## src/rtl/ahb_mux_pkg.sv

```systemverilog
// Shared AHB write-data mux types: HTRANS codes, FSM states, width helper.
// Imported by ahb_onehot_enc and ahb_wdata_mux.
package ahb_mux_pkg;

  localparam logic [1:0] HTRANS_IDLE   = 2'b00;
  localparam logic [1:0] HTRANS_BUSY   = 2'b01;
  localparam logic [1:0] HTRANS_NONSEQ = 2'b10;
  localparam logic [1:0] HTRANS_SEQ    = 2'b11;

  typedef enum logic [1:0] {
    ST_IDLE = 2'b00,
    ST_DATA = 2'b01,
    ST_WAIT = 2'b10
  } state_t;

  localparam logic [15:0] BEAT_MAX = 16'hFFFF;

  // index width, never below one bit
  function automatic int clog2w(input int n);
    return (n <= 2) ? 1 : $clog2(n);
  endfunction

endpackage

```

## src/rtl/ahb_onehot_enc.sv

```systemverilog
// One-hot grant to index encoder with legality flag.
// valid is high only when exactly one bit is set.
module ahb_onehot_enc
  import ahb_mux_pkg::*;
#(
  parameter int N  = 4,
  parameter int IW = clog2w(N)
) (
  input  logic [N-1:0]  onehot,
  output logic [IW-1:0] idx,
  output logic          valid
);

  localparam logic [N-1:0] ONE = N'(1);

  logic [N-1:0] low_clr;

  // clearing the lowest set bit leaves zero iff at most one bit was set
  assign low_clr = onehot & (onehot - ONE);
  assign valid   = (onehot != '0) && (low_clr == '0);

  // OR of the indices of all set bits; exact when one-hot
  always_comb begin
    idx = '0;
    for (int i = 0; i < N; i++) begin
      if (onehot[i]) idx = idx | IW'(i);
    end
  end

endmodule

```

## src/rtl/ahb_wdata_mux.sv

```systemverilog
// AHB write-data mux: tracks data-phase owner and steers HWDATA.
// Optional per-byte even parity output with AHB_WDATA_MUX_PARITY_EN.
module ahb_wdata_mux
  import ahb_mux_pkg::*;
#(
  parameter int NUM_MASTERS = 4,
  parameter int DATA_WIDTH  = 32,
  parameter int IW          = clog2w(NUM_MASTERS)
) (
  input  logic                              CLK,
  input  logic                              RST_N,
  input  logic [NUM_MASTERS-1:0]            HGRANT,
  input  logic [1:0]                        HTRANS,
  input  logic                              HREADY,
  input  logic [NUM_MASTERS*DATA_WIDTH-1:0] HWDATA_M,
  input  logic                              CNT_CLR,
  output logic [DATA_WIDTH-1:0]             HWDATA,
  output logic [IW-1:0]                     HMASTER_D,
  output logic                              DATA_ACT,
  output logic                              GRANT_ERR,
`ifdef AHB_WDATA_MUX_PARITY_EN
  output logic [DATA_WIDTH/8-1:0]           HWDATA_PAR,
`endif
  output logic [15:0]                       BEAT_CNT
);

  state_t          state_q;
  state_t          state_d;
  logic [IW-1:0]   owner_q;
  logic            err_q;
  logic [15:0]     cnt_q;
  logic [IW-1:0]   g_idx;
  logic            g_valid;
  logic            accept;
  logic            beat;
  logic [DATA_WIDTH-1:0] slice [NUM_MASTERS];

  ahb_onehot_enc #(
    .N  (NUM_MASTERS),
    .IW (IW)
  ) u_enc (
    .onehot (HGRANT),
    .idx    (g_idx),
    .valid  (g_valid)
  );

  for (genvar i = 0; i < NUM_MASTERS; i++) begin : g_slice
    assign slice[i] = HWDATA_M[i*DATA_WIDTH +: DATA_WIDTH];
  end

  assign accept = HREADY &&
                  ((HTRANS == HTRANS_NONSEQ) ||
                   (HTRANS == HTRANS_SEQ));

  assign DATA_ACT = (state_q != ST_IDLE);
  assign beat     = HREADY && DATA_ACT;

  // next data-phase state from ready and accepted transfer
  always_comb begin
    state_d = state_q;
    unique case (1'b1)
      HREADY: begin
        state_d = (accept && g_valid) ? ST_DATA : ST_IDLE;
      end
      (!HREADY && state_q == ST_DATA): begin
        state_d = ST_WAIT;
      end
      default: begin
        state_d = state_q;
      end
    endcase
  end

  // state register and data-phase owner capture
  always_ff @(posedge CLK or negedge RST_N) begin
    if (!RST_N) begin
      state_q <= ST_IDLE;
      owner_q <= '0;
      err_q   <= 1'b0;
    end else begin
      state_q <= state_d;
      err_q   <= accept && !g_valid;
      if (accept && g_valid) owner_q <= g_idx;
    end
  end

  // saturating beat counter, clear wins over increment
  always_ff @(posedge CLK or negedge RST_N) begin
    if (!RST_N) begin
      cnt_q <= '0;
    end else if (CNT_CLR) begin
      cnt_q <= '0;
    end else if (beat && cnt_q != BEAT_MAX) begin
      cnt_q <= cnt_q + 16'd1;
    end
  end

  assign HMASTER_D = owner_q;
  assign GRANT_ERR = err_q;
  assign BEAT_CNT  = cnt_q;
  assign HWDATA    = DATA_ACT ? slice[owner_q] : '0;

`ifdef AHB_WDATA_MUX_PARITY_EN
  for (genvar b = 0; b < DATA_WIDTH/8; b++) begin : g_par
    assign HWDATA_PAR[b] = ^HWDATA[b*8 +: 8];
  end
`endif

endmodule

```

## config.mk

```make
export PLATFORM = ihp-sg13g2
export DESIGN_NAME = ahb_wdata_mux
export DESIGN_NICKNAME = d
export VERILOG_FILES = /design/src/rtl/ahb_mux_pkg.sv /design/src/rtl/ahb_onehot_enc.sv /design/src/rtl/ahb_wdata_mux.sv
export SDC_FILE = /design/constraint.sdc
export NUM_CORES = 1
export LEC_CHECK = 0
export BUFFER_PORTS_ARGS = -buffer_cell sg13g2_buf_1
export CAP_MARGIN = 20
export CORE_MARGIN = 25
export CORE_UTILIZATION = 46
export CTS_BUF_LIST = sg13g2_buf_8
export DETAILED_ROUTE_END_ITERATION = 8
export PLACE_DENSITY = 0.89
export SETUP_SLACK_MARGIN = 0.15
export SYNTH_ARGS = -nofsm -noshare
export SYNTH_HDL_FRONTEND = slang
export SYNTH_SLANG_ARGS = --single-unit
```

## constraint.sdc

```tcl
create_clock -name CLK -period 2.9 [get_ports CLK]
set_input_delay 0.87 -clock CLK [delete_from_list [all_inputs] [get_ports CLK]]
set_output_delay 0.87 -clock CLK [all_outputs]
set_load 0.05 [all_outputs]
```

## ihp-sg13g2_excerpts/config.mk

```make
# Some lines of ihp-sg13g2/config.mk
# A value set with ?= is a default, which the design's own settings replace.
export DONT_USE_CELLS += \
sg13g2_lgcp_1 \
sg13g2_sighold \
sg13g2_slgcp_1 \
sg13g2_dfrbp_2
export MIN_ROUTING_LAYER    ?= Metal2
export MAX_ROUTING_LAYER    ?= Metal5
```

## ihp-sg13g2_excerpts/tech.lef

```lef
# Some lines of ihp-sg13g2/lef/sg13g2_tech.lef
LAYER Metal2
  TYPE ROUTING ;
  DIRECTION VERTICAL ;
  PITCH 0.48 ;
  WIDTH 0.20 ;
END Metal2
LAYER Metal3
  TYPE ROUTING ;
  DIRECTION HORIZONTAL ;
  PITCH 0.42 ;
  WIDTH 0.20 ;
END Metal3
LAYER Metal4
  TYPE ROUTING ;
  DIRECTION VERTICAL ;
  PITCH 0.48 ;
  WIDTH 0.20 ;
END Metal4
LAYER Metal5
  TYPE ROUTING ;
  DIRECTION HORIZONTAL ;
  PITCH 0.42 ;
  WIDTH 0.20 ;
END Metal5
# Some lines of ihp-sg13g2/lef/sg13g2_stdcell.lef
SITE CoreSite
  CLASS CORE ;
  SIZE 0.48 BY 3.78 ;
END CoreSite
```

## ihp-sg13g2_excerpts/setRC.tcl

```tcl
# Some lines of ihp-sg13g2/setRC.tcl
# kohm/um and pF/um, for estimates until the routed wires are extracted.
set_layer_rc -layer Metal2 -resistance 2.53519E-03 -capacitance 1.69121E-04
set_layer_rc -layer Metal3 -resistance 1.54329E-03 -capacitance 1.82832E-04
set_layer_rc -layer Metal4 -resistance 6.31424E-04 -capacitance 1.66454E-04
set_layer_rc -layer Metal5 -resistance 6.84051E-04 -capacitance 8.57431E-05
set_wire_rc -signal -resistance 2.07259E-03 -capacitance 1.73072E-04
set_wire_rc -clock -resistance 2.48603E-03 -capacitance 1.44812E-04
```

## ihp-sg13g2_excerpts/cells.lib

```liberty
/* Excerpt of the cell library that the flow read, with its values unchanged. Cells: for some kinds
   of gate, the type with the most total area after synthesis of run 1. Some cells of the worst
   setup path after layout of run 1 are included. Delay tables are given for some arcs of that path,
   cut to the rows and columns near its slews and loads. Further tables are examples, with their
   first few index points only. Everything else is left out. */
/* ihp-sg13g2/lib/sg13g2_stdcell_typ_1p20V_25C.lib */
library (sg13g2_stdcell_typ_1p20V_25C) {
  delay_model : table_lookup;
  capacitive_load_unit (1,pf);
  leakage_power_unit : "1pW";
  time_unit : "1ns";
  voltage_unit : "1V";
  nom_temperature : 25;
  nom_voltage : 1.2;
  operating_conditions (sg13g2_stdcell_typ_1p20V_25C) {
    process : 1;
    temperature : 25;
    voltage : 1.2;
  }
  power_lut_template (POWER_7x7ds1) {
    variable_1 : input_transition_time;
    variable_2 : total_output_net_capacitance;
  }
  lu_table_template (TIMING_DELAY_7x7ds1) {
    variable_1 : input_net_transition;
    variable_2 : total_output_net_capacitance;
  }
  cell (sg13g2_and2_1) {
    area : 9.072;
    cell_leakage_power : 137.61;
    pin (X) {
      direction : "output";
      function : "(A*B)";
      max_capacitance : 0.3;
      timing () {
        related_pin : "B";
        timing_sense : positive_unate;
        timing_type : combinational;
        cell_rise (TIMING_DELAY_7x7ds1) {
          index_1 ("0.0186, 0.0966");
          index_2 ("0.001, 0.0234");
          values ( \
            "0.0708644, 0.139707", \
            "0.101782, 0.171414" \
          );
        }
      }
    }
    pin (A) {
      direction : "input";
      capacitance : 0.00254256;
      rise_capacitance : 0.00254437;
      fall_capacitance : 0.00254074;
    }
    pin (B) {
      direction : "input";
      capacitance : 0.00253612;
      rise_capacitance : 0.0025895;
      fall_capacitance : 0.00248274;
    }
  }
  cell (sg13g2_buf_1) {
    area : 7.2576;
    pin (X) {
      direction : "output";
      function : "A";
      max_capacitance : 0.3;
      timing () {
        related_pin : "A";
        timing_sense : positive_unate;
        timing_type : combinational;
        cell_rise (TIMING_DELAY_7x7ds1) {
          index_1 ("0.0186, 0.0966");
          index_2 ("0.001, 0.0234, 0.039, 0.0648");
          values ( \
            "0.0497009, 0.115315, 0.158891, 0.230819", \
            "0.0829743, 0.149228, 0.192875, 0.26469" \
          );
        }
      }
    }
    pin (A) {
      direction : "input";
      capacitance : 0.00226339;
      rise_capacitance : 0.00229273;
      fall_capacitance : 0.00223405;
    }
  }
  cell (sg13g2_dfrbpq_1) {
    area : 48.9888;
    cell_leakage_power : 510.516;
    pin (Q) {
      direction : "output";
      function : "IQ";
      max_capacitance : 0.3;
    }
    pin (CLK) {
      direction : "input";
      capacitance : 0.00276968;
      rise_capacitance : 0.00296935;
      fall_capacitance : 0.00253673;
    }
    pin (D) {
      direction : "input";
      capacitance : 0.00141962;
      rise_capacitance : 0.00140953;
      fall_capacitance : 0.00142972;
    }
    pin (RESET_B) {
      direction : "input";
      capacitance : 0.00508666;
      rise_capacitance : 0.00509659;
      fall_capacitance : 0.00507838;
    }
    ff (IQ,IQN) {
      clear : "RESET_B'";
      clocked_on : "CLK";
      next_state : "D";
    }
  }
  cell (sg13g2_mux4_1) {
    area : 38.1024;
    cell_leakage_power : 464.975;
    pin (X) {
      direction : "output";
      function : "(A0*(!S0*!S1))+(A1*(S0*!S1))+(A2*(!S0*S1))+(A3*(S0*S1))";
      max_capacitance : 0.3;
      timing () {
        related_pin : "A2";
        timing_sense : positive_unate;
        timing_type : combinational;
        cell_rise (TIMING_DELAY_7x7ds1) {
          index_1 ("0.0186, 0.0966");
          index_2 ("0.001, 0.0234, 0.039");
          values ( \
            "0.14247, 0.223085, 0.268214", \
            "0.176387, 0.257096, 0.302233" \
          );
        }
      }
      internal_power () {
        related_pin : "S1";
        rise_power (POWER_7x7ds1) {
          index_1 ("0.0186, 0.0966");
          index_2 ("0.001, 0.0234, 0.039");
          values ( \
            "0.00743647, 0.00773567, 0.00778137", \
            "0.00772987, 0.00809227, 0.00811607" \
          );
        }
      }
    }
    pin (A0) {
      direction : "input";
      capacitance : 0.0027824;
      rise_capacitance : 0.00282588;
      fall_capacitance : 0.00273892;
    }
    pin (A1) {
      direction : "input";
      capacitance : 0.00275974;
      rise_capacitance : 0.00280055;
      fall_capacitance : 0.00271894;
    }
    pin (A2) {
      direction : "input";
      capacitance : 0.00278105;
      rise_capacitance : 0.0028228;
      fall_capacitance : 0.0027393;
    }
    pin (A3) {
      direction : "input";
      capacitance : 0.00284281;
      rise_capacitance : 0.00288339;
      fall_capacitance : 0.00280222;
    }
    pin (S0) {
      direction : "input";
      capacitance : 0.00824878;
      rise_capacitance : 0.00983066;
      fall_capacitance : 0.0066669;
    }
    pin (S1) {
      direction : "input";
      capacitance : 0.00501805;
      rise_capacitance : 0.0050733;
      fall_capacitance : 0.0049628;
    }
  }
  cell (sg13g2_o21ai_1) {
    area : 9.072;
    cell_leakage_power : 126.64;
    pin (Y) {
      direction : "output";
      function : "!((A1+A2)*B1)";
      max_capacitance : 0.3;
    }
    pin (A1) {
      direction : "input";
      capacitance : 0.00337155;
      rise_capacitance : 0.00346418;
      fall_capacitance : 0.00327892;
    }
    pin (A2) {
      direction : "input";
      capacitance : 0.0033406;
      rise_capacitance : 0.00352754;
      fall_capacitance : 0.00315366;
    }
    pin (B1) {
      direction : "input";
      capacitance : 0.00320963;
      rise_capacitance : 0.00329962;
      fall_capacitance : 0.00311964;
    }
  }
}
```

Use of the excerpt's cells after synthesis of run 1
instances and area
  cell                           count  area of all instances (um^2)
  mux4_1                         32     1,219.3
  dfrbpq_1                       21     1,028.8
  and2_1                         35     317.5
  o21ai_1                        13     117.9
  buf_1                          12     87.1
  types not in the excerpt (24)  97     941.7
  total                          210    3,712.3

Worst setup path after layout of run 1, arc by arc
Extracted parasitics: loads include the wires, and delays are computed at the effective capacitance, not at the whole load.

start of the path
  kind = input port to output port
  arrival at the input port = 0.8700 ns

arcs
  cell    arc    transitions  input wire delay (ns)  input slew (ns)  fanout  output load (pF)  cell delay (ns)  output arrival (ns)
  buf_1   A->X   rise->rise   0.0001                 0.0002           1       0.0098            0.0675           0.9375
  mux4_1  A2->X  rise->rise   0.0002                 0.0477           1       0.0084            0.1816           1.1193
  and2_1  B->X   rise->rise   0.0002                 0.0593           1       0.0025            0.0917           1.2112
  buf_1   A->X   rise->rise   0.0000                 0.0289           1       0.0570            0.2123           1.4235

end of the path
  data arrival time = 1.4255 ns
  required time = 2.0300 ns
  setup slack = 0.6045 ns

==> results by group, run 1 <==
Clock tree
  – Clock latency on the worst-skew pair: about 0.14 ns
  – Clock root buffer: buf_8
  – Worst-path clk slew: 0.03 ns
  – Setup Buffers After CTS: 0
  – Post-CTS Resized: 0
  – Clock buffer depth: 2
  – Num CTS Buffers: 5
  – Depth of the CTS H-tree: 2
  – Clock sink count: 21
  – CTS tree: done
  – Hold-fix buffers at CTS: 0

Yosys
  – Syn. warnings: 1
  – Register area share after synthesis: 27.7%
  – Flops & latches, synth: 21
  – Cell variety after synth: 29
  – Post-Syn Instances: 210
  – Post-synthesis area per instance: 17.7 um^2
  – Synth area leaders: mux4_1 (33%), dfrbpq_1 (28%), and2_1 (8.6%), o21ai_1 (3.2%), a21oi_1 (2.7%)
  – Synth top area share: 32.8%
  – Synthesized area: approximately 3700 um^2
  – Top cell type by total area after synthesis: mux4_1
  – Main synth FF type: dfrbpq_1
  – Mapped Nets: 348

Floorplan
  – Taps Inserted: 0
  – Row Count: 23
  – Core ar.: 7760 um^2
  – Die span in y: roughly 140 um
  – Initial Utilization: a little under half
  – IO Count: 190
  – Die Width: 140 um
  – Die ar.: 19,600 um^2

STA
  – Fin. Hold Viols: 0
  – Final Setup Violations: 0
  – Final Max Tran Viols: 0
  – Post-route clock period utilization: 79.2%
  – Final min period: 2.30 ns
  – Final Hold Slack: approximately 0.30 ns
  – Fmax: 0.436 GHz
  – Clock skew: 0.00110 ns
  – Max-fanout violation count: 0
  – Least-Margin Pin Slew: ~0.40 ns
  – Worst slew margin: a little over four fifths
  – Final setup TNS: 0 ns
  – RSZ-0062 raised after global routing: false

Placed design
  – DP HPWL: 13.1 mm
  – Post-placement cell count: slightly above 400
  – RD Place Congestion: 0.608
  – IO buf count: 188

Run
  – Max cap viols: 0

Route
  – Metal4 wire length: 829 um
  – Via/cell ratio: 6.06
  – Drt drc: 0
  – Iteration-0 DRC Markers: 202
  – Routed wl Metal3: 5.19 mm
  – Routed Antenna Nets: 0
  – Drt pass-1 iters: 4
  – WL final: 14.4 mm
  – Vias after detailed routing: 2,490
  – Metal2 Routed Length: 8.38 mm
  – Wirelength per Cell: about 35 um

Status
  – Status: finished clean

Power
  – Cell area power density: 154 nW/um^2
  – Power consumption: 806 uW
  – Leak Pwr: around 180 nW
  – VDD IR max: 2.16 mV

Min path
  – Hold Crit Class: flip-flop to flip-flop

Cells and area
  – Nets: 548
  – Fin util: 67.5%
  – Commonest non-fill, non-tap cell in the layout: buf_1
  – Most frequent cells in the layout: buf_1 (209), and2_1 (35), mux4_1 (32)
  – ANT cells: 0
  – Area delta synth->final: 41.2%
  – Final non-filler cell total: between 400 and 500
  – Share of layout cells above drive strength 1: 1.95%

Setup path
  – Critical Path Fanout Max: 1
  – Critical path arrival: between 1 and 1.5 ns
  – CP Capture Type: output pin
  – CP Launch Type: primary input
  – Worst Path Required: 2.03 ns
  – Setup CP Type: primary input to output pin

Global routing
  – Global-route wire length before repair: 20.0 mm
  – Initial antenna violation count: 0
  – GRT Overall Usage: 9.72%
  – Vias in the first global route: 2,437
  – Total grt overflow: 0
  – Largest net degree at the start of global routing: 9
==> logic make-up (layout without fill, tap and decap cells) <==
family / Yosys count / count (layout) / share of synthesized area (%)
buffers and inverters: 25 / 226 / 4.64
multiplexers: 35 / 35 / 34.3
XOR/XNOR: 1 / 1 / 0.391
flip-flops: 21 / 21 / 27.7
AO/OA/AOI/OAI: 28 / 28 / 7.33
AND/OR/NAND/NOR: 100 / 100 / 25.6
==> cells in the mapped netlist (2+ instances only) <==
cell	n
and2_1	35
mux4_1	32
dfrbpq_1	21
o21ai_1	13
buf_1	12
nor2_1	12
a21oi_1	11
nor3_1	10
inv_1	9
nand2_1	7
nand3_1	7
nor2b_1	6
nor4_1	5
buf_2	4
or2_1	4
or4_1	4
mux2_1	3
a21o_1	2
a221oi_1	2
nand4_1	2
==> power by group <==
part / switching (mW) / total, mW / internal, mW
Sequential: 0.00295 / 0.398 / 0.395
Clock: 0.0731 / 0.203 / 0.130
Combinational: 0.112 / 0.204 / 0.0918
==> metal layers <==
| metal | up-vias | track usage (%) | part of all wire, % |
|---|---|---|---|
| Metal5 | - | 0 | 0 |
| Metal4 | 0 | 1.11 | 5.8 |
| Metal3 | 103 | 12.4 | 36 |
| Metal2 | 1141 | 27.3 | 58 |
| Metal1 | 1246 | - | - |
==> area by class of cell <==
| type | count | area [um^2] |
|---|---|---|
| fillers | 401 | 2520 |
| multi-input cells | 164 | 2510 |
| repair buffers | 209 | 1520 |
| flip-flops and latches | 21 | 1030 |
| clock buffers | 5 | 118 |
| inverters | 9 | 49.0 |
| clock inverters | 3 | 16.3 |
==> registers in the layout, summed over array words and instances, names as in the netlist <==
register,flops
GRANT_ERR,1
HMASTER_D,2
state_q,2
BEAT_CNT,16
==> metrics by stage <==
| step | cell area (um^2) | worst slack [ns] |
|---|---|---|
| 2_1_floorplan | 3710 | 0.798 |
| 3_3_place_gp | 5110 | 0.614 |
| 6_report | 5240 | 0.605 |
| 4_1_cts | 5240 | 0.581 |
| 3_5_place_dp | 5110 | 0.590 |
| 5_1_grt | 5240 | 0.536 |
==> worst paths after layout <==
kind | startpoint | to | slack, ns | depth (start not counted)
worst min-delay path | BEAT_CNT[4]$_DFFE_PN0P_ | BEAT_CNT[4]$_DFFE_PN0P_ | 0.30 | 1
worst max register to register | BEAT_CNT[0]$_DFFE_PN0P_ | BEAT_CNT[12]$_DFFE_PN0P_ | 1.46 | 4
worst min register to register | BEAT_CNT[4]$_DFFE_PN0P_ | BEAT_CNT[4]$_DFFE_PN0P_ | 0.30 | 1
max in group asynchronous | RST_N | GRANT_ERR$_DFF_PN0_ | 1.57 | 2
worst max-delay path | HWDATA_M[93] | HWDATA[29] | 0.60 | 4
min in group asynchronous | RST_N | BEAT_CNT[9]$_DFFE_PN0P_ | 1.04 | 1
==> critical path, cell delays in order <==
cell and delay (ns):
buf_1 0.07, mux4_1 0.18, and2_1 0.09, buf_1 0.21
Note: power is estimated with default switching activity, not from simulation.
==> inputs of run 2 (changes only) <==
--- a/config.mk
+++ b/config.mk
@@ -8,10 +8,10 @@
 export BUFFER_PORTS_ARGS = -buffer_cell sg13g2_buf_1
 export CAP_MARGIN = 20
 export CORE_MARGIN = 25
-export CORE_UTILIZATION = 46
+export CORE_UTILIZATION = 39
 export CTS_BUF_LIST = sg13g2_buf_8
 export DETAILED_ROUTE_END_ITERATION = 8
-export PLACE_DENSITY = 0.89
+export PLACE_DENSITY = 0.8
 export SETUP_SLACK_MARGIN = 0.15
 export SYNTH_ARGS = -nofsm -noshare
 export SYNTH_HDL_FRONTEND = slang
==> constraint.sdc (replaced) <==
create_clock -name CLK -period 1.85 [get_ports CLK]
set_input_delay 0.555 -clock CLK [delete_from_list [all_inputs] [get_ports CLK]]
set_output_delay 0.555 -clock CLK [all_outputs]
set_load 0.05 [all_outputs]
==> run 2 against run 1 <==
Compared with the run above:
- core utilization fell by 5.9 points
- sequential power rose by 57%
- power rose by 62%
- die area rose by 11%
- wire length fell by 3.7%
- via count fell by 1.5%
- design area rose by 7.7%
- non-clock buffer count rose by 7
- clock power rose by 58%
- flip-flop and latch count did not move
- hold slack got worse by 0.00078 ns
- global-route usage fell by 1.4 points
- critical endpoint is now HWDATA[28]
- largest cell class unchanged
- largest power group unchanged
==> results by group, run 2 (synthesis gave the netlist of run 1 again) <==
Status
  – Status: finished clean

Setup path
  – Reg2reg path depth: 4
  – Critical path arrival: 1.10 ns
  – Reg2Reg Capture Point: BEAT_CNT[12]$_DFFE_PN0P_
  – Reg2Reg Setup Slack: 0.44 ns
  – CP Capture Type: output pin
  – R2r startpoint: BEAT_CNT[0]$_DFFE_PN0P_
  – Worst Path Required: 1.29 ns
  – Critical Path Fanout Max: 7
  – CP Launch Type: flip-flop
  – Setup CP Type: flip-flop to output pin

Placed design
  – IO buf count: 188
  – RD Place Congestion: around 0.62
  – DP HPWL: 12.6 mm

Route
  – Via/cell ratio: 5.87
  – Drt drc: 0
  – Metal2 Routed Length: 7.97 mm
  – Routed wl Metal3: 5.48 mm
  – Wirelength per Cell: 33.2 um
  – Vias after detailed routing: 2,453
  – Metal4 wire length: around 420 um
  – Drt pass-1 iters: 4
  – WL final: about 14 mm
  – Iteration-0 DRC Markers: 219
  – Routed Antenna Nets: 0

Cells and area
  – ANT cells: 0
  – Nets: between 500 and 600
  – Commonest non-fill, non-tap cell in the layout: buf_1
  – Most frequent cells in the layout: buf_1 (186), and2_1 (35), mux4_1 (32)
  – Area delta synth->final: 52.1%
  – Share of layout cells above drive strength 1: 9.57%
  – Max reg flops: 16

STA
  – Final setup TNS: 0 ns
  – Fin. Hold Viols: 0
  – Final Max Tran Viols: 0
  – Fmax: just over 0.6 GHz
  – Final min period: 1.65 ns
  – Least-Margin Pin Slew: ~0.38 ns
  – Max-fanout violation count: 0
  – Worst slew margin: between 80 and 90%
  – RSZ-0062 raised after global routing: true
  – Post-route clock period utilization: 89.3%
  – Clock skew: 0.00107 ns
  – Final Setup Violations: 0

Clock tree
  – Worst-path clk slew: roughly 0.030 ns
  – Clock latency on the worst-skew pair: between 0.1 and 0.15 ns
  – Clock sink count: 21
  – Clock root buffer: buf_8
  – Depth of the CTS H-tree: 2
  – CTS tree: done
  – Hold-fix buffers at CTS: 0
  – Num CTS Buffers: 5
  – Clock buffer depth: 2

Min path
  – Hold Crit Class: flip-flop to flip-flop
  – Worst Hold End: BEAT_CNT[4]$_DFFE_PN0P_
  – Hold Startpoint: BEAT_CNT[4]$_DFFE_PN0P_
  – Hold path depth: 1

Floorplan
  – Core ar.: 9160 um^2
  – Die span in y: roughly 150 um
  – Row Count: 25
  – Taps Inserted: 0
  – Die ar.: 21,800 um^2
  – IO Count: 190
  – Initial Utilization: 40.5%
  – Die Width: approximately 150 um

Global routing
  – Vias in the first global route: between 2k and 2.5k
  – Total grt overflow: 0
  – Global Route Metal4 Usage: 0.211%
  – Initial antenna violation count: 0
  – Metal3 global-route usage: approximately an eighth
  – Global-route wire length before repair: 19.5 mm
  – GR peak layer: Metal2
  – Largest net degree at the start of global routing: 9
  – GRT Overall Usage: about 8.3%
  – Metal2 Use GR: 22.8%

Power
  – Power consumption: roughly 1.3 mW
  – VDD IR max: roughly 2.4 mV
  – Cell area power density: around 230 nW/um^2
  – Leak Pwr: 264 nW

Run
  – Max cap viols: 0
==> run 2: worst max-delay path by stage <==
| stage | startpoint | to | slack, ns | depth (start not counted) |
|---|---|---|---|---|
| 5_1_grt | HMASTER_D[0]$_DFFE_PN0P_ | HWDATA[4] | 0.14 | 5 |
| 3_5_place_dp | HWDATA_M[116] | HWDATA[20] | 0.19 | 4 |
| 3_3_place_gp | HWDATA_M[87] | HWDATA[23] | 0.20 | 4 |
| 2_1_floorplan | HMASTER_D[0]$_DFFE_PN0P_ | HWDATA[10] | 0.17 | 4 |
| 6_report | HMASTER_D[0]$_DFFE_PN0P_ | HWDATA[28] | 0.20 | 4 |
| 4_1_cts | HMASTER_D[0]$_DFFE_PN0P_ | HWDATA[18] | 0.16 | 5 |
==> run 2: timing repair <==
item / CTS / global route
setup buffers: 0 / 0
gates resized for setup: 1 / 8
endpoints found under the hold margin: 0 / 0
endpoints found under the setup margin: 28 / 18
==> run 2: layer usage <==
| metal | vias up | share of wire [%] |
|---|---|---|
| Metal2 | 1120 | 57 |
| Metal3 | 75 | 39 |
| Metal1 | 1258 | - |
| Metal5 | - | 0 |
| Metal4 | 0 | 3.0 |
==> run 2: report_power, final <==
group | total (mW) | internal [mW] | switching, mW
clock | 0.320 | 0.204 | 0.116
combinational | 0.361 | 0.181 | 0.180
sequential | 0.625 | 0.620 | 0.00501
total | 1.31 | 1.00 | 0.301
==> run 2: worst max-delay path: stages (launching register included) <==
cell and delay [ns]:
dfrbpq_2 0.27, buf_2 0.18, mux4_1 0.24, and2_1 0.08
buf_1 0.18
==> run 2: cell type report <==
class | count | area, um^2
Inverter | 9 | 49.0
Clock buffer | 5 | 118
Multi-Input combinational cell | 164 | 2510
Timing Repair Buffer | 216 | 1920
Clock inverter | 3 | 16.3
Fill cell | 468 | 3520
Sequential cell | 21 | 1030
==> run 2: through the flow <==
| stage | cells | area [um^2] | hold WS, ns | setup WS [ns] | utilization [%] |
|---|---|---|---|---|---|
| global route | 418 | 5640 | 0.328 | 0.141 | 61.6 |
| finish | 418 | 5640 | 0.302 | 0.198 | 61.6 |
| floorplan | 210 | 3730 | 0.329 | 0.173 | - |
| detailed placement | 410 | 5480 | 0.299 | 0.187 | 59.8 |
| global placement | 410 | 5480 | 0.294 | 0.203 | 59.8 |
| CTS | 418 | 5620 | 0.306 | 0.164 | 61.3 |
==> inputs of run 3 (changes only) <==
--- a/config.mk
+++ b/config.mk
@@ -7,11 +7,13 @@
 export LEC_CHECK = 0
 export BUFFER_PORTS_ARGS = -buffer_cell sg13g2_buf_1
 export CAP_MARGIN = 20
+export CELL_PAD_IN_SITES_DETAIL_PLACEMENT = 0
+export CELL_PAD_IN_SITES_GLOBAL_PLACEMENT = 2
 export CORE_MARGIN = 25
-export CORE_UTILIZATION = 39
+export CORE_UTILIZATION = 22
 export CTS_BUF_LIST = sg13g2_buf_8
 export DETAILED_ROUTE_END_ITERATION = 8
-export PLACE_DENSITY = 0.8
+export PLACE_DENSITY_LB_ADDON = 0.1
 export SETUP_SLACK_MARGIN = 0.15
 export SYNTH_ARGS = -nofsm -noshare
 export SYNTH_HDL_FRONTEND = slang
==> run 3 against run 2 <==
Compared with the run above:
- die area grew 49%
- combinational power shrank 4%
- sequential share of layout area grew 0.36 points
- wire length grew 9.8%
- register-to-register slack is essentially flat
- non-clock buffer count shrank 3
- hold slack gained 0.0034 ns
- sequential power is essentially flat
- setup slack gained 0.013 ns
- largest cell class unchanged
- largest power group unchanged
==> results by group, run 3 (synthesis gave the netlist of run 1 again) <==
Route
  – Drt drc: 0
  – Iteration-0 DRC Markers: around 110
  – Routed wl Metal3: 6.11 mm
  – Wirelength per Cell: 36.7 um
  – Vias after detailed routing: 2,289
  – Routed Antenna Nets: 0
  – Via/cell ratio: 5.52
  – Drt pass-1 iters: 4
  – Metal4 wire length: 193 um
  – Metal2 Routed Length: 8.91 mm
  – WL final: 15.2 mm

STA
  – RSZ-0062 raised after global routing: false
  – Final min period: 1.64 ns
  – Least-Margin Pin Slew: ~0.34 ns
  – Worst slew margin: 86.3%
  – Post-route clock period utilization: 88.6%
  – Clock skew: between 0.002 and 0.003 ns
  – Fmax: around 0.61 GHz
  – Max-fanout violation count: 0
  – Final Setup Violations: 0
  – Final setup TNS: 0 ns
  – Final Max Tran Viols: 0
  – Fin. Hold Viols: 0

Clock tree
  – Worst-path clk slew: 0.03 ns
  – Clock buffer depth: 2
  – Hold-fix buffers at CTS: 0
  – Clock latency on the worst-skew pair: between 0.1 and 0.15 ns
  – Setup Buffers After CTS: 0
  – Clock root buffer: buf_8
  – Depth of the CTS H-tree: 2
  – CTS tree: done
  – Clock sink count: 21
  – Num CTS Buffers: 5

Setup path
  – Slowest cell on crit path: buf_1
  – CP Launch Point: HWDATA_M[88]
  – Worst Path Required: 1.29 ns
  – Crit-path max cell delay: 0.22 ns
  – CP Launch Type: primary input
  – Most frequent CP cell: buf_1
  – Cell family with most CP delay: buffers and inverters
  – Critical path arrival: 1.08 ns
  – Critical Path Fanout Max: 1
  – Reg2reg path depth: 4
  – Reg2Reg Capture Point: BEAT_CNT[12]$_DFFE_PN0P_
  – Worst setup path endpoint: HWDATA[24]
  – CP Capture Type: output pin
  – Worst Path Buf+Inv: 2
  – Setup CP Type: primary input to output pin
  – Cell Chain, Critical Path: buf_1 > mux4_1 > and2_1 > buf_1
  – R2r startpoint: BEAT_CNT[0]$_DFFE_PN0P_
  – Stages on the worst setup path: 4
  – Reg2Reg Setup Slack: 0.44 ns

Floorplan
  – Die Width: 180 um
  – Initial Utilization: 23.0%
  – Taps Inserted: 0
  – Die ar.: 32,400 um^2
  – IO Count: 190
  – Row Count: 33
  – Core ar.: 16,100 um^2
  – Die span in y: 180 um

Placed design
  – IO buf count: ~190
  – RD Place Congestion: 0.631
  – DP HPWL: approximately 14 mm

Cells and area
  – Share of layout cells above drive strength 1: 11.3%
  – ANT cells: 0
  – Most frequent cells in the layout: buf_1 (174), and2_1 (35), mux4_1 (32)
  – Area delta synth->final: 48.6%
  – Max reg flops: 16
  – Commonest non-fill, non-tap cell in the layout: buf_1
  – Nets: 552

Power
  – Power consumption: 1.30 mW
  – Leak Pwr: 685 nW
  – VDD IR max: 2.66 mV
  – Cell area power density: around 240 nW/um^2

Status
  – Status: finished clean

Global routing
  – GRT Overall Usage: 5.96%
  – Global-route wire length before repair: roughly 20 mm
  – Total grt overflow: 0
  – Initial antenna violation count: 0
  – Largest net degree at the start of global routing: 9
  – Vias in the first global route: 2,477

Run
  – Max cap viols: 0

Min path
  – Hold Crit Class: flip-flop to flip-flop
-- run 3: changes by cell type in the layout (fill, tap and decap cells not counted), sizes merged --
cell  previous run  this run
buf            221       218
-- run 3: what timing repair did --
item	4_1_cts	5_1_grt
setup endpoints to repair	4	25
pin swaps	0	0
gates resized for setup	4	18
cloned	0	0
hold endpoints to repair	0	0
-- run 3: worst min-delay path by stage --
stage,start,to,depth (start not counted)
floorplan,state_q[0]$_DFFE_PN0P_,state_q[0]$_DFFE_PN0P_,3
CTS,BEAT_CNT[4]$_DFFE_PN0P_,BEAT_CNT[4]$_DFFE_PN0P_,1
finish,BEAT_CNT[4]$_DFFE_PN0P_,BEAT_CNT[4]$_DFFE_PN0P_,1
detailed placement,BEAT_CNT[4]$_DFFE_PN0P_,BEAT_CNT[4]$_DFFE_PN0P_,1
global route,BEAT_CNT[4]$_DFFE_PN0P_,BEAT_CNT[4]$_DFFE_PN0P_,1
global placement,BEAT_CNT[4]$_DFFE_PN0P_,BEAT_CNT[4]$_DFFE_PN0P_,1
-- run 3: cell type report --
type / count / area [um^2]
inverter: 9 / 49.0
multi-input combinational: 164 / 2510
timing repair buffer: 213 / 1790
clock inverter: 3 / 16.3
fill: 1100 / 10600
clock buffer: 5 / 118
sequential: 21 / 1030
-- run 3: power breakdown --
part / internal (mW) / switching [mW]
clock: 0.204 / 0.127
sequential: 0.619 / 0.00370
combinational: 0.171 / 0.176
-- run 3: stage by stage --
step	setup WS, ns	std cells	hold slack [ns]	cell area (um^2)	utilization [%]
6_report	0.211	415	0.305	5520	34.2
5_1_grt	0.153	415	0.328	5520	34.2
4_1_cts	0.143	415	0.305	5480	34.0
3_5_place_dp	0.209	407	0.294	5340	33.1
3_3_place_gp	0.206	407	0.308	5340	33.1
2_1_floorplan	0.173	210	0.329	3730	-
-- run 3: worst register-to-register path: cells and delay by family, from the launching register on --
kind	cells	stage delay (ns)
simple gates	3	0.83
mux	1	0.22
flops	1	0.25
-- run 3: per-layer routing --
metal / up-vias / part of all wire (%) / track usage [%]
Metal1: 1250 / - / -
Metal2: 1023 / 59 / 16.0
Metal3: 16 / 40 / 8.72
Metal4: 0 / 1.3 / 0
Metal5: - / 0 / 0
